`config.mk`:
```
export PLATFORM = ihp-sg13g2
export DESIGN_NAME = st_msg_pkt_serializer
export DESIGN_NICKNAME = d
export VERILOG_FILES = /design/src/rtl/st_msg_pkt_serializer.sv
export SDC_FILE = /design/constraint.sdc
export NUM_CORES = 1
export LEC_CHECK = 0
export ABC_AREA = 1
export BUFFER_PORTS_ARGS = -buffer_cell sg13g2_buf_4
export CAP_MARGIN = 20
export CORE_ASPECT_RATIO = 1.2
export CORE_UTILIZATION = 30
export DETAILED_ROUTE_END_ITERATION = 8
export HOLD_SLACK_MARGIN = 0.08
export PLACE_DENSITY = 0.5
export SLEW_MARGIN = 0
export SYNTH_ARGS = -nofsm -noshare
export SYNTH_HDL_FRONTEND = slang
export SYNTH_SLANG_ARGS = --single-unit
```
`constraint.sdc`:
```
create_clock -name clk -period 2.7 [get_ports clk]
set_clock_uncertainty 0.1 [all_clocks]
set_input_delay 0.81 -clock clk [delete_from_list [all_inputs] [get_ports clk]]
set_output_delay 0.81 -clock clk [all_outputs]
set_load 0.02 [all_outputs]
```
`src/rtl/st_msg_pkt_serializer.sv`:
```
// Message-to-packet serialiser: latches a whole message, emits sop/eop-framed WIDTH-bit beats.
// Optional saturating drop/clamp error counter enabled by macro ST_SER_ERR_CNT_EN.
module st_msg_pkt_serializer #(
    parameter  int WIDTH     = 32,
    parameter  int MAX_BYTES = 16,
    parameter  int CNT_W     = 8,
    localparam int BPB       = WIDTH / 8,
    localparam int NB_W      = $clog2(MAX_BYTES + 1),
    localparam int LEN_W     = $clog2(BPB)
) (
    input  logic                   clk,
    input  logic                   rst_n,
    input  logic                   i_msg_valid,
    output logic                   i_msg_ready,
    input  logic [MAX_BYTES*8-1:0] i_msg_data,
    input  logic [NB_W-1:0]        i_msg_nbytes,
    output logic                   o_pkt_valid,
    input  logic                   o_pkt_ready,
    output logic                   o_pkt_sop,
    output logic                   o_pkt_eop,
    output logic [WIDTH-1:0]       o_pkt_data,
    output logic [LEN_W-1:0]       o_pkt_len,
    output logic                   o_busy
`ifdef ST_SER_ERR_CNT_EN
    ,output logic [CNT_W-1:0]      o_err_cnt
`endif
);

    typedef enum logic {IDLE = 1'b0, SEND = 1'b1} state_t;

    state_t                 r_state, w_state_nxt;
    logic                   r_ready, r_valid, r_sop, r_eop, r_busy;
    logic [WIDTH-1:0]       r_pkt_data;
    logic [LEN_W-1:0]       r_len;
    logic [MAX_BYTES*8-1:0] r_data;
    logic [NB_W-1:0]        r_n, r_last, r_cnt;

    logic                   w_accept, w_load, w_fire, w_beat_eop;
    logic [NB_W-1:0]        w_n, w_last, w_idx, w_nsel, w_lastsel;
    logic [MAX_BYTES*8-1:0] w_src;
    logic [WIDTH-1:0]       w_beat;
    logic [LEN_W-1:0]       w_beat_len;

    // Byte idx*BPB+j goes to lane j counted from the MS end; lanes past n read as zero.
    function automatic logic [WIDTH-1:0] f_beat(input logic [MAX_BYTES*8-1:0] src,
                                                 input logic [NB_W-1:0] idx,
                                                 input logic [NB_W-1:0] n);
        logic [WIDTH-1:0] v;
        int               b;
        v = '0;
        for (int j = 0; j < BPB; j++) begin
            b = int'(idx) * BPB + j;
            if (b < int'(n) && b < MAX_BYTES) begin
                v[WIDTH-1-8*j -: 8] = src[8*b +: 8];
            end else begin
                v[WIDTH-1-8*j -: 8] = 8'h00;
            end
        end
        return v;
    endfunction

    assign w_accept = i_msg_valid & r_ready;
    assign w_n      = (i_msg_nbytes > NB_W'(MAX_BYTES)) ? NB_W'(MAX_BYTES) : i_msg_nbytes;
    assign w_last   = NB_W'((int'(w_n) + BPB - 1) / BPB - 1);
    assign w_load   = w_accept & (w_n != '0);
    assign w_fire   = r_valid & o_pkt_ready;

    // Next-state decode.
    always_comb begin
        w_state_nxt = r_state;
        case (r_state)
            IDLE: begin
                if (w_load) w_state_nxt = SEND;
                else        w_state_nxt = IDLE;
            end
            SEND: begin
                if (w_fire && r_eop) w_state_nxt = IDLE;
                else                 w_state_nxt = SEND;
            end
            default: w_state_nxt = IDLE;
        endcase
    end

    // Next beat: beat 0 straight from the input on accept, else the following latched beat.
    always_comb begin
        w_src     = r_data;
        w_idx     = r_cnt + NB_W'(1);
        w_nsel    = r_n;
        w_lastsel = r_last;
        if (w_load) begin
            w_src     = i_msg_data;
            w_idx     = '0;
            w_nsel    = w_n;
            w_lastsel = w_last;
        end else begin
            w_src     = r_data;
            w_idx     = r_cnt + NB_W'(1);
        end
        w_beat     = f_beat(w_src, w_idx, w_nsel);
        w_beat_eop = (w_idx == w_lastsel);
        w_beat_len = w_beat_eop ? LEN_W'(int'(w_nsel) % BPB) : '0;
    end

    // State register.
    always_ff @(posedge clk or negedge rst_n) begin
        if (!rst_n) r_state <= IDLE;
        else        r_state <= w_state_nxt;
    end

    // Message latch, beat counter and registered packet outputs.
    always_ff @(posedge clk or negedge rst_n) begin
        if (!rst_n) begin
            r_ready    <= 1'b0;
            r_busy     <= 1'b0;
            r_valid    <= 1'b0;
            r_sop      <= 1'b0;
            r_eop      <= 1'b0;
            r_pkt_data <= '0;
            r_len      <= '0;
            r_data     <= '0;
            r_n        <= '0;
            r_last     <= '0;
            r_cnt      <= '0;
        end else begin
            // Ready only after a full cycle in IDLE, so it drops for two cycles around a packet.
            r_ready <= (r_state == IDLE) && (w_state_nxt == IDLE);
            r_busy  <= (w_state_nxt == SEND);
            if (w_load) begin
                r_data <= i_msg_data;
                r_n    <= w_n;
                r_last <= w_last;
            end
            if (w_load || (w_fire && !r_eop)) begin
                r_valid    <= 1'b1;
                r_sop      <= w_load;
                r_eop      <= w_beat_eop;
                r_pkt_data <= w_beat;
                r_len      <= w_beat_len;
                r_cnt      <= w_idx;
            end else if (w_fire) begin
                r_valid    <= 1'b0;
                r_sop      <= 1'b0;
                r_eop      <= 1'b0;
                r_pkt_data <= '0;
                r_len      <= '0;
            end
        end
    end

`ifdef ST_SER_ERR_CNT_EN
    logic [CNT_W-1:0] r_err_cnt;

    // Counts dropped (zero-length) and clamped (oversize) messages, saturating.
    always_ff @(posedge clk or negedge rst_n) begin
        if (!rst_n) begin
            r_err_cnt <= '0;
        end else if (w_accept && (i_msg_nbytes == '0 || i_msg_nbytes > NB_W'(MAX_BYTES))
                     && (r_err_cnt != '1)) begin
            r_err_cnt <= r_err_cnt + CNT_W'(1);
        end else begin
            r_err_cnt <= r_err_cnt;
        end
    end

    assign o_err_cnt = r_err_cnt;
`endif

    assign i_msg_ready = r_ready;
    assign o_pkt_valid = r_valid;
    assign o_pkt_sop   = r_sop;
    assign o_pkt_eop   = r_eop;
    assign o_pkt_data  = r_pkt_data;
    assign o_pkt_len   = r_len;
    assign o_busy      = r_busy;

endmodule

```
After elaboration in Yosys (flattened, before gate mapping) --
Cells that the tools add are included.
Word-level totals: word-level logic and storage cells 72, register bits 182, bits of input ports 137, output and inout bits 39
Cells by class: magnitude comparators 9, $add $sub $neg 8, reduce and logical (&&, ||, !) cells 12, equality and inequality tests 1, shift operators 4, multiplexer cells 21, bitwise logic cells 6
Operators with widths (number):
- $shiftx A128 B12 Y8 | 3
- $mux W128 | 1
- $shiftx A128 B11 Y8 | 1
- $mux W32 | 2
- $mux W8 | 4
- $lt A8 B5 Y1 | 3
- $lt A8 B5 Y1 const B | 3
- $mux W5 | 4
- $add A7 B2 Y8 const B | 2
- $add A7 B1 Y8 const B | 1
- $logic_and A1 B1 Y1 | 7
- $lt A7 B5 Y1 | 1
- $lt A7 B5 Y1 const B | 1
- $sub A6 B1 Y7 const B | 1
- $add A5 B3 Y6 const B | 1
- $mux W1 | 6
- $mux W2 | 3
- $add A5 B1 Y5 | 1
- $add A5 B1 Y5 const B | 1
- $eq A5 B5 Y1 | 1
- $gt A5 B5 Y1 const B | 1
- $reduce_bool A5 Y1 | 1
- $sub A5 B2 Y5 const B | 1
- $and A1 B1 Y1 | 4
- 6 further kinds | 7

Longest topological paths before layout --
Gate-level depths: netlist of run 1.
word-level depth 12, depth in mapped cells 14, gate-level depth less buffers 12

Worst setup path after synthesis of run 1 --
No wires, ideal clock.
path type input-to-reg, from in i_msg_nbytes[0], to reg r_data[124], cell stages on the path 8, setup time 122 ps, path buffers 4, data required time 2478 ps, slack 639 ps, data arrival time 1839 ps, cell sequence nor2_2 -> nand3_1 -> nand2_2 -> buf_8 -> buf_2 -> buf_2 -> buf_2 -> mux2_1
Between the ends: longest elaborated chain between the ends 5
Ends and longest elaborated chain:
- start, declared | RTL line 16 | input logic [NB_W-1:0] i_msg_nbytes,
- $gt A5 B5 Y1 | RTL line 63 | assign w_n = (i_msg_nbytes > NB_W'(MAX_BYTES)) ? NB_W'(MAX_BYTES) : i_msg_nbytes;
- $mux W5 (*) | RTL line 63
- $reduce_bool A5 Y1 (*) | RTL line 65 | assign w_load = w_accept & (w_n != '0);
- $and A1 B1 Y1 (*) | RTL line 65
- $mux W128 (*)
- end signal, assigned | RTL line 129 | r_data <= i_msg_data;
- end, declared | RTL line 35 | logic [MAX_BYTES*8-1:0] r_data;
Every way passes the cells marked *; elsewhere a longest branch is shown, timed or not. A chain may end at the register's enable or synchronous reset.

Worst setup path in the final report of run 1 --
from in i_msg_nbytes[0], to reg r_pkt_data[10], in the netlist o_pkt_data[10]
Between the ends: longest elaborated chain between the ends 10, elaborated cells on any way between the ends 16, classes of those cells add/sub (1); order compare (3); shift (1); mux (6); bitwise (1); reduce/logical (4)
Ends and longest elaborated chain:
- $gt A5 B5 Y1 | RTL line 63
- $mux W5 (*) | RTL line 63
- branches (longest 8 deep; another with $add A7 B2 Y8)
- end signal, assigned | RTL line 137 | r_pkt_data <= w_beat;
- end, declared | RTL line 33 | logic [WIDTH-1:0] r_pkt_data;
Mark *: on every way between the ends.

==> impl_metrics.toml, run 1 <==
[route]
drtPass1Iterations = 4
vias = 7064
metal4WireLength_um = 349
viasPerCell = 5.50
drtIter0Drc = 225
wl_metal2_um = 18300
drc = 0
ant_nets = 0
wirelength_um = 35600
wire_per_inst_um = 27.7
wl_metal3_um = 17000

[floorplanning]
initial_core_util = 0.306
dieArea_um2 = 69200
ioPinCount = 176
die_w_um = 243
tap_cells = 0
rows = 65
die_y_um = 285
core-area_um2 = 50900

[sta]
drv_slew = 0
rsz0062_at_grt = "no"
finalHoldViolCount = 0
max_freq_mhz = 440
fin_crit_sh = 0.841
setup_violations = 0
timing.setup.tns_ns = 0
worst_slew_pin_slew_ns = 0.262
relSlewSlack = 0.895
fin_ws_ns = 0.430
layout_min_cycle_time_ns = 2.27
drv_fanout = 1

[synthesis]
synth_top_area_frac = 0.572
ys_seq_area_frac = 0.572
post-synth-top-area-cell = "dfrbpq_1"
synth_cell_types = 25
synth_nets = 1118
synthTopCellsByArea = "dfrbpq_1 (57%), o21ai_1 (10%), nand2_1 (9.2%)"
synth_area_um2 = 15600
postSynthAreaPerCell_um2 = 15.9
netlist_instances = 981
ys_seq_elements = 182
yosys_warnings = 1

[clocking]
cts_buffers = 49
path_clk_slew_ns = 0.03
cts_tree = "built"
cts_hold_buf = 0
cts.repair.resized = 0
clock_latency_ns = 0.37
clockBufferDepth = 3
clockRootBuffer = "buf_8"
cts.sinks = 182
post-cts-setup-buffers = 0
cts-htree-levels = 5

[layout]
multi_input_area_um2 = 5390
nets = 1414
mostFrequentLayoutCells = "nand2_1 (197), dfrbpq_1 (182), buf_4 (178)"
ff_latch_area_um2 = 8920
drive_above_1_share = 0.197
layout.cells.non_filler = 1285
area_growth_pct = 29.3
mostFrequentLayoutCell = "nand2_1"
diodes = 0
fillers = 3230

[global_routing]
overflow = 0
antenna_found_initial = 0
grt_max_degree = 17
first_global_vias = 7631
grt_pass1_wl_um = 53400
grt.total_usage = 0.0684

[worst_setup_path]
cp_max_fo = 8
worst_ep_arrival_time_ns = 2.42
rr_worst_depth = 11
r2r_end = "o_pkt_data[23]"
startpoint_type = "primary input"
crit_chain = "buf_4 -> nor2_2 -> nand3_1 -> nand2_2 -> buf_1 -> buf_2 -> buf_1 -> o21ai_1 -> nand2_1 -> nand3_1 -> nand2_1 -> nand3_1 -> nand2_1"
reg2reg_from = "r_cnt[1]"
crit_type = "in2reg"
critPathBufInv = 4
critPathTopFamily = "simple AND/OR/NAND/NOR gates"
cpMaxStageDelayCell = "nand3_1"
end_kind = "flip-flop"
r2r_slack_ns = 0.87
cp.required_ns = 2.85
cpPeakStageDelay_ns = 0.24

[worst_hold_path]
hold_end = "i_msg_ready"
min_path_type = "reg2reg"
worstHoldStart = "o_busy"
holdPathStages = 1

[placed_design]
place.gp.congestion = 0.497
io_buffers = 175
dp_cells = 1226
place_ws_ns = 0.0969
hpwlAfterDp_um = 28200

[power]
total_leakage_power_uw = 2.05
max-vdd-ir-drop_uv = 11100
power_density_nw_per_um2 = 601

[run_status]
violations = "max-fanout violations"
status = "complete, but fails checks"

[run]
max_cap_violations = 0
==> cell type report <==
cell class / instances / area share
Sequential cell: 182 / 0.443
Clock inverter: 10 / 0.00270
Multi-Input combinational cell: 605 / 0.268
Inverter: 140 / 0.0384
Timing Repair Buffer: 299 / 0.174
Clock buffer: 49 / 0.0747
==> sequential cells by signal (all words and copies together) (netlist names) <==
signal       count
r_cnt            5
o_pkt_eop        1
i_msg_ready      1
o_pkt_data      32
r_n              5
o_pkt_valid      1
r_last           5
o_busy           1
o_pkt_len        2
r_data         128
o_pkt_sop        1
==> metal layers <==
layer   GRT usage  part of all wire
Metal2      0.157              0.51
Metal3      0.119              0.48
Metal4   0.000561            0.0098
Metal5          0                 0
==> power by group <==
part / switching, uW / total [uW] / internal (uW)
sequential: 292 / 5640 / 5350
combinational: 2290 / 3810 / 1520
clock: 888 / 2660 / 1770
total: 3470 / 12100 / 8640
==> per-stage QoR <==
stage / hold slack [ns] / utilization / power [uW] / instance area [um2]
floorplan: 0.164 / - / 8080 / 15600
global placement: 0.174 / 0.365 / 9520 / 18600
detailed placement: 0.179 / 0.365 / 9530 / 18600
CTS: 0.186 / 0.395 / 12200 / 20100
global route: 0.207 / 0.395 / 12900 / 20100
finish: 0.182 / 0.395 / 12100 / 20100
==> cells by family after synthesis <==
| group | count (synthesis) | synth area share |
|---|---|---|
| AOI/OAI and AO/OA | 243 | 0.142 |
| xor gates and xnor gates | 5 | 0.00466 |
| buffers and inverters | 194 | 0.0816 |
| DFF | 182 | 0.572 |
| muxes | 26 | 0.0303 |
| and+or+nand+nor | 331 | 0.169 |
==> synth_stat cells <==
library cell	n
o21ai_1	174
buf_8	3
inv_1	136
nand2_1	197
nand3_1	37
nor2b_1	4
nor2_1	18
inv_2	3
nand2_2	3
nand3b_1	2
nand4_1	2
dfrbpq_1	182
inv_4	1
xnor2_1	4
a21oi_1	66
buf_2	20
mux2_1	26
nor3_1	4
a21o_1	2
a22oi_1	1
xor2_1	1
buf_1	28
buf_4	3
nand2b_1	61
nor2_2	3
==> how the worst max path moves through the flow <==
stage / start / to / cells after the start
3_5_place_dp: i_msg_nbytes[0] / o_pkt_data[15] / 14
2_1_floorplan: i_msg_nbytes[0] / r_data[124] / 8
6_report: i_msg_nbytes[0] / o_pkt_data[10] / 13
3_3_place_gp: i_msg_nbytes[0] / o_pkt_data[21] / 15
5_1_grt: i_msg_nbytes[0] / o_pkt_data[10] / 13
4_1_cts: i_msg_nbytes[0] / o_pkt_data[10] / 13
(Power assumes the default switching activity.)
==> run 2: changes to the inputs <==
Clock period 2.7 ns to 2.15 ns, I/O delays scaled along.
==> impl_metrics.toml, run 2 (synthesis gave the netlist of run 1 again) <==
[sta]
drv_fanout = 1
finalHoldViolCount = 0
drv_slew = 0
worst_slew_pin_slew_ns = 0.260
rsz0062_at_grt = "no"
layout_min_cycle_time_ns = 1.90
setup_violations = 0
relSlewSlack = 0.896
hold_ws_ns = 0.185
fin_crit_sh = 0.884
max_freq_mhz = 526
timing.setup.tns_ns = 0

[layout]
largest_reg_flops = 128
fin_area_um2 = 21000
largest-register = "r_data"
multi_input_area_um2 = 5390
layout.cells.non_filler = 1339
mostFrequentLayoutCells = "nand2_1 (197), buf_4 (186), dfrbpq_1 (182)"
fillers = 3178
nets = 1468
diodes = 0
drive_above_1_share = 0.212
ff_latch_area_um2 = 8920
mostFrequentLayoutCell = "nand2_1"
area_growth_pct = 34.8

[clocking]
cts.sinks = 182
cts-htree-levels = 5
cts_tree = "built"
cts_buffers = 49
path_clk_slew_ns = 0.03
clock_latency_ns = 0.37
clockBufferDepth = 3
cts_hold_buf = 0
clockRootBuffer = "buf_8"

[worst_setup_path]
startpoint_type = "primary input"
crit_type = "in2reg"
worst_ep_arrival_time_ns = 2.06
r2r_end = "o_pkt_data[2]"
rr_worst_depth = 11
cp.required_ns = 2.31
end_kind = "flip-flop"
reg2reg_from = "r_cnt[1]"
cp_max_fo = 8
r2r_slack_ns = 0.39

[power]
max-vdd-ir-drop_uv = 17700
power_density_nw_per_um2 = 752
total_leakage_power_uw = 2.02

[run_status]
status = "complete, but fails checks"
violations = "max-fanout violations"

[placed_design]
hpwlAfterDp_um = 29300
io_buffers = 175
dp_cells = 1280
place.gp.congestion = 0.505
place_area_um2 = 19400

[floorplanning]
tap_cells = 0
rows = 65
die_w_um = 243
dieArea_um2 = 69200
initial_core_util = 0.306
ioPinCount = 176
core-area_um2 = 50900
die_y_um = 285

[route]
wirelength_um = 36400
drtIter0Drc = 287
wire_per_inst_um = 27.2
metal4WireLength_um = 509
viasPerCell = 5.48
drc = 0
wl_metal3_um = 17100
wl_metal2_um = 18800
vias = 7336
ant_nets = 0
drtPass1Iterations = 4

[global_routing]
grt_pass1_wl_um = 55300
overflow = 0
antenna_found_initial = 0
first_global_vias = 7998
grt.total_usage = 0.0706
grt_max_degree = 17

[run]
max_cap_violations = 0

[worst_hold_path]
holdPathStages = 1
hold_end = "i_msg_ready"
worstHoldStart = "o_busy"
min_path_type = "reg2reg"
-- run 2: cell types whose count changed in the layout (fill, tap and decap cells not counted) --
cell,change
buf_4,+8
buf_1,+23
buf_2,+1
buf_8,+20
buf_16,+2
-- run 2: stage by stage --
stage | utilization | total power (uW) | setup slack (ns)
2_1_floorplan | - | 10200 | 0.254
3_3_place_gp | 0.381 | 12500 | -0.0516
3_5_place_dp | 0.382 | 12600 | -0.234
4_1_cts | 0.412 | 15900 | 0.174
5_1_grt | 0.412 | 16800 | 0.0959
6_report | 0.412 | 15800 | 0.249
-- run 2: per-layer routing --
layer   part of all wire  GRT usage
Metal3              0.47      0.120
Metal2              0.52      0.166
Metal4             0.014   0.000810
Metal5                 0          0
-- run 2: what timing repair did --
item                       CTS  global route
setup buffers                0             0
resized for setup            0             1
setup endpoints to repair    0             1
-- run 2: layout make-up --
| cell class | count | area share |
|---|---|---|
| Multi-Input combinational cell | 605 | 0.257 |
| Timing Repair Buffer | 353 | 0.208 |
| Inverter | 140 | 0.0368 |
| Sequential cell | 182 | 0.425 |
| Clock inverter | 10 | 0.00259 |
| Clock buffer | 49 | 0.0716 |
-- run 2: critical path, cell delays in order --
cell      delay (ns)
buf_4           0.06
nor2_1          0.09
nand3_1         0.18
nand2_2         0.12
buf_8           0.11
buf_2           0.14
buf_16          0.11
buf_1           0.10
nand2b_1        0.07
o21ai_1         0.07
nand2_1         0.08
nand3_1         0.05
nand2_1         0.11
nand3_1         0.08
nand2_1         0.05
-- run 2: power breakdown --
part | switching, uW | total [uW] | internal (uW)
Combinational | 2970 | 5380 | 2410
Clock | 1100 | 3320 | 2220
Sequential | 383 | 7100 | 6720
-- run 2: worst max path at each step --
stage	start	to	slack, ns
after floorplan	i_msg_nbytes[0]	r_data[124]	0.25
after global placement	i_msg_nbytes[2]	o_pkt_data[2]	-0.05
after detailed placement	i_msg_nbytes[2]	o_pkt_data[14]	-0.23
after CTS	i_msg_nbytes[2]	o_pkt_data[14]	0.17
after global routing	i_msg_nbytes[2]	o_pkt_data[13]	0.1
final	i_msg_nbytes[2]	o_pkt_data[14]	0.25
==> run 3: changes to the inputs <==
Settings changed: ABC_AREA 1 to not set.
==> impl_metrics.toml, run 3 <==
[placed_design]
place_area_um2 = 19200
place.gp.congestion = 0.505
io_buffers = 175
hpwlAfterDp_um = 28800

[sta]
drv_slew = 0
drv_fanout = 1
rsz0062_at_grt = "no"
finalHoldViolCount = 0
relSlewSlack = 0.828
timing.setup.tns_ns = 0
worst_slew_pin_slew_ns = 0.432
fin_crit_sh = 0.847
setup_violations = 0
max_freq_mhz = 549
layout_min_cycle_time_ns = 1.82

[worst_hold_path]
holdPathStages = 2
min_path_type = "reg2reg"
hold_end = "o_pkt_data[21]"
worstHoldStart = "o_pkt_data[21]"

[worst_setup_path]
r2r_end = "o_pkt_data[12]"
cpPeakStageDelay_ns = 0.22
r2r_slack_ns = 0.43
cp_max_fo = 8
end_kind = "flip-flop"
cp.required_ns = 2.31
reg2reg_from = "r_cnt[0]"
worst_ep_arrival_time_ns = 1.98
crit_type = "in2reg"
cpMaxStageDelayCell = "buf_1"
crit_chain = "buf_4 -> nand2_1 -> a21oi_2 -> buf_4 -> buf_1 -> or3_1 -> o21ai_1 -> a21oi_2 -> a21o_1"
critPathTopFamily = "compound AO/OA/AOI/OAI gates"
startpoint_type = "primary input"
rr_worst_depth = 7
critPathBufInv = 3

[synthesis]
synth_cell_types = 37
yosysMostFrequentCell = "dfrbpq_1"
synth_top_area_frac = 0.550
yosys_warnings = 1
ys_seq_elements = 182
synth_common_cells = "dfrbpq_1 (182), mux2_1 (132), nand2_1 (71)"
synthTopCellsByArea = "dfrbpq_1 (55%), mux2_1 (15%), nand2_1 (3.2%)"
synth-main-ff-cell = "dfrbpq_1"
ys_seq_area_frac = 0.550
synth_area_um2 = 16200
synth_nets = 916
postSynthAreaPerCell_um2 = 20.8
netlist_instances = 779
post-synth-top-area-cell = "dfrbpq_1"

[power]
power_uw = 14800
max-vdd-ir-drop_uv = 9880
total_leakage_power_uw = 2.21
p_seq_frac = 0.489
p_int_uw = 11200
comb_power_share = 0.286
power_density_nw_per_um2 = 715
clkPwrFrac = 0.224
switching_share = 0.243
switchingPower_uw = 3600

[layout]
diodes = 0
fin_area_um2 = 20700
mostFrequentLayoutCells = "dfrbpq_1 (182), buf_4 (180), mux2_1 (132)"
mostFrequentLayoutCell = "dfrbpq_1"
nets = 1206
largest_reg_flops = 128
ff_latch_area_um2 = 8920
fillers = 3321
drive_above_1_share = 0.249
multi_input_area_um2 = 6420
final_util = 0.386
area_growth_pct = 27.7
largest-register = "r_data"

[floorplanning]
die_y_um = 290
core-area_um2 = 53600
initial_core_util = 0.303
tap_cells = 0
rows = 67
dieArea_um2 = 71600
die_w_um = 247
ioPinCount = 176

[clocking]
clockBufferDepth = 3
cts-htree-levels = 5
cts_buffers = 49
cts.repair.resized = 0
cts_hold_buf = 0
cts_tree = "built"
cts.sinks = 182
post-cts-setup-buffers = 0
path_clk_slew_ns = 0.03
clockRootBuffer = "buf_8"
clock_latency_ns = 0.37

[route]
wirelength_um = 36400
drtIter0Drc = 341
drc = 0
drtPass1Iterations = 5
wire_per_inst_um = 33.8
vias = 6667
viasPerCell = 6.19
ant_nets = 0

[global_routing]
metal2_usage = 0.168
overflow = 0
grt.total_usage = 0.0678
first_global_vias = 7342
grt_pass1_wl_um = 54800
grt_max_degree = 17
grt_use_metal3 = 0.109
grt_use_metal4 = 0
antenna_found_initial = 0
grt.busiest_layer = "Metal2"

[run_status]
violations = "max-fanout violations"
status = "complete, but fails checks"

[run]
max_cap_violations = 0
[run 3: cell types whose count changed after synthesis, sizes merged, moves of 42 or more]
cell	previous run	this run
nand2b	61	8
mux2	26	133
nand2	200	73
inv	140	28
a21oi	66	24
o21ai	174	56
[run 3: logic make-up (layout without fill, tap and decap cells)]
family | after synthesis | in the layout | synth area share
XOR/XNOR | 15 | 15 | 0.0134
AND/OR/NAND/NOR | 202 | 202 | 0.108
multiplexers | 145 | 145 | 0.177
buffers and inverters | 93 | 391 | 0.0544
AO/OA/AOI/OAI | 142 | 142 | 0.0971
flip-flops | 182 | 182 | 0.550
[run 3: power by group through the flow]
stage	sequential, uW	combinational (uW)	clock (uW)
5_1_grt	7390	4690	3520
3_3_place_gp	7310	4270	0
6_report	7250	4240	3320
2_1_floorplan	7200	3010	0
4_1_cts	7270	4310	3380
3_5_place_dp	7310	4280	0
[run 3: layout make-up]
class                           instances  area share
Multi-Input combinational cell        504       0.310
Inverter                               28     0.00745
Sequential cell                       182       0.430
Clock inverter                         10     0.00263
Timing Repair Buffer                  304       0.177
Clock buffer                           49      0.0726
[run 3: worst min-delay path, stage by stage (launching register included)]
cell	delay, ns
dfrbpq_1	0.18
nand2_1	0.04
o21ai_1	0.04
[run 3: stage by stage]
step | setup WS (ns) | hold WS, ns | std cells
CTS | 0.287 | 0.187 | 1077
global placement | 0.0264 | 0.178 | 1017
detailed placement | -0.0952 | 0.181 | 1018
global route | 0.147 | 0.193 | 1077
finish | 0.329 | 0.184 | 1077
floorplan | 0.356 | 0.165 | 779
[run 3: worst max path at each step]
stage,cells past startpoint,slack (ns),startpoint,endpoint
final,9,0.33,i_msg_valid,o_pkt_data[1]
after global routing,9,0.15,i_msg_valid,o_pkt_data[6]
after CTS,9,0.29,i_msg_valid,o_pkt_data[0]
after detailed placement,9,-0.1,i_msg_valid,o_pkt_data[6]
after global placement,7,0.03,i_msg_nbytes[0],o_pkt_data[15]
after floorplan,8,0.36,i_msg_valid,o_pkt_data[24]
[run 3: metal layers]
layer | wire length, um | up-vias
Metal1 | - | 3530
Metal2 | 19600 | 3065
Metal3 | 16200 | 72
Metal4 | 578 | 0
Metal5 | 0 | -
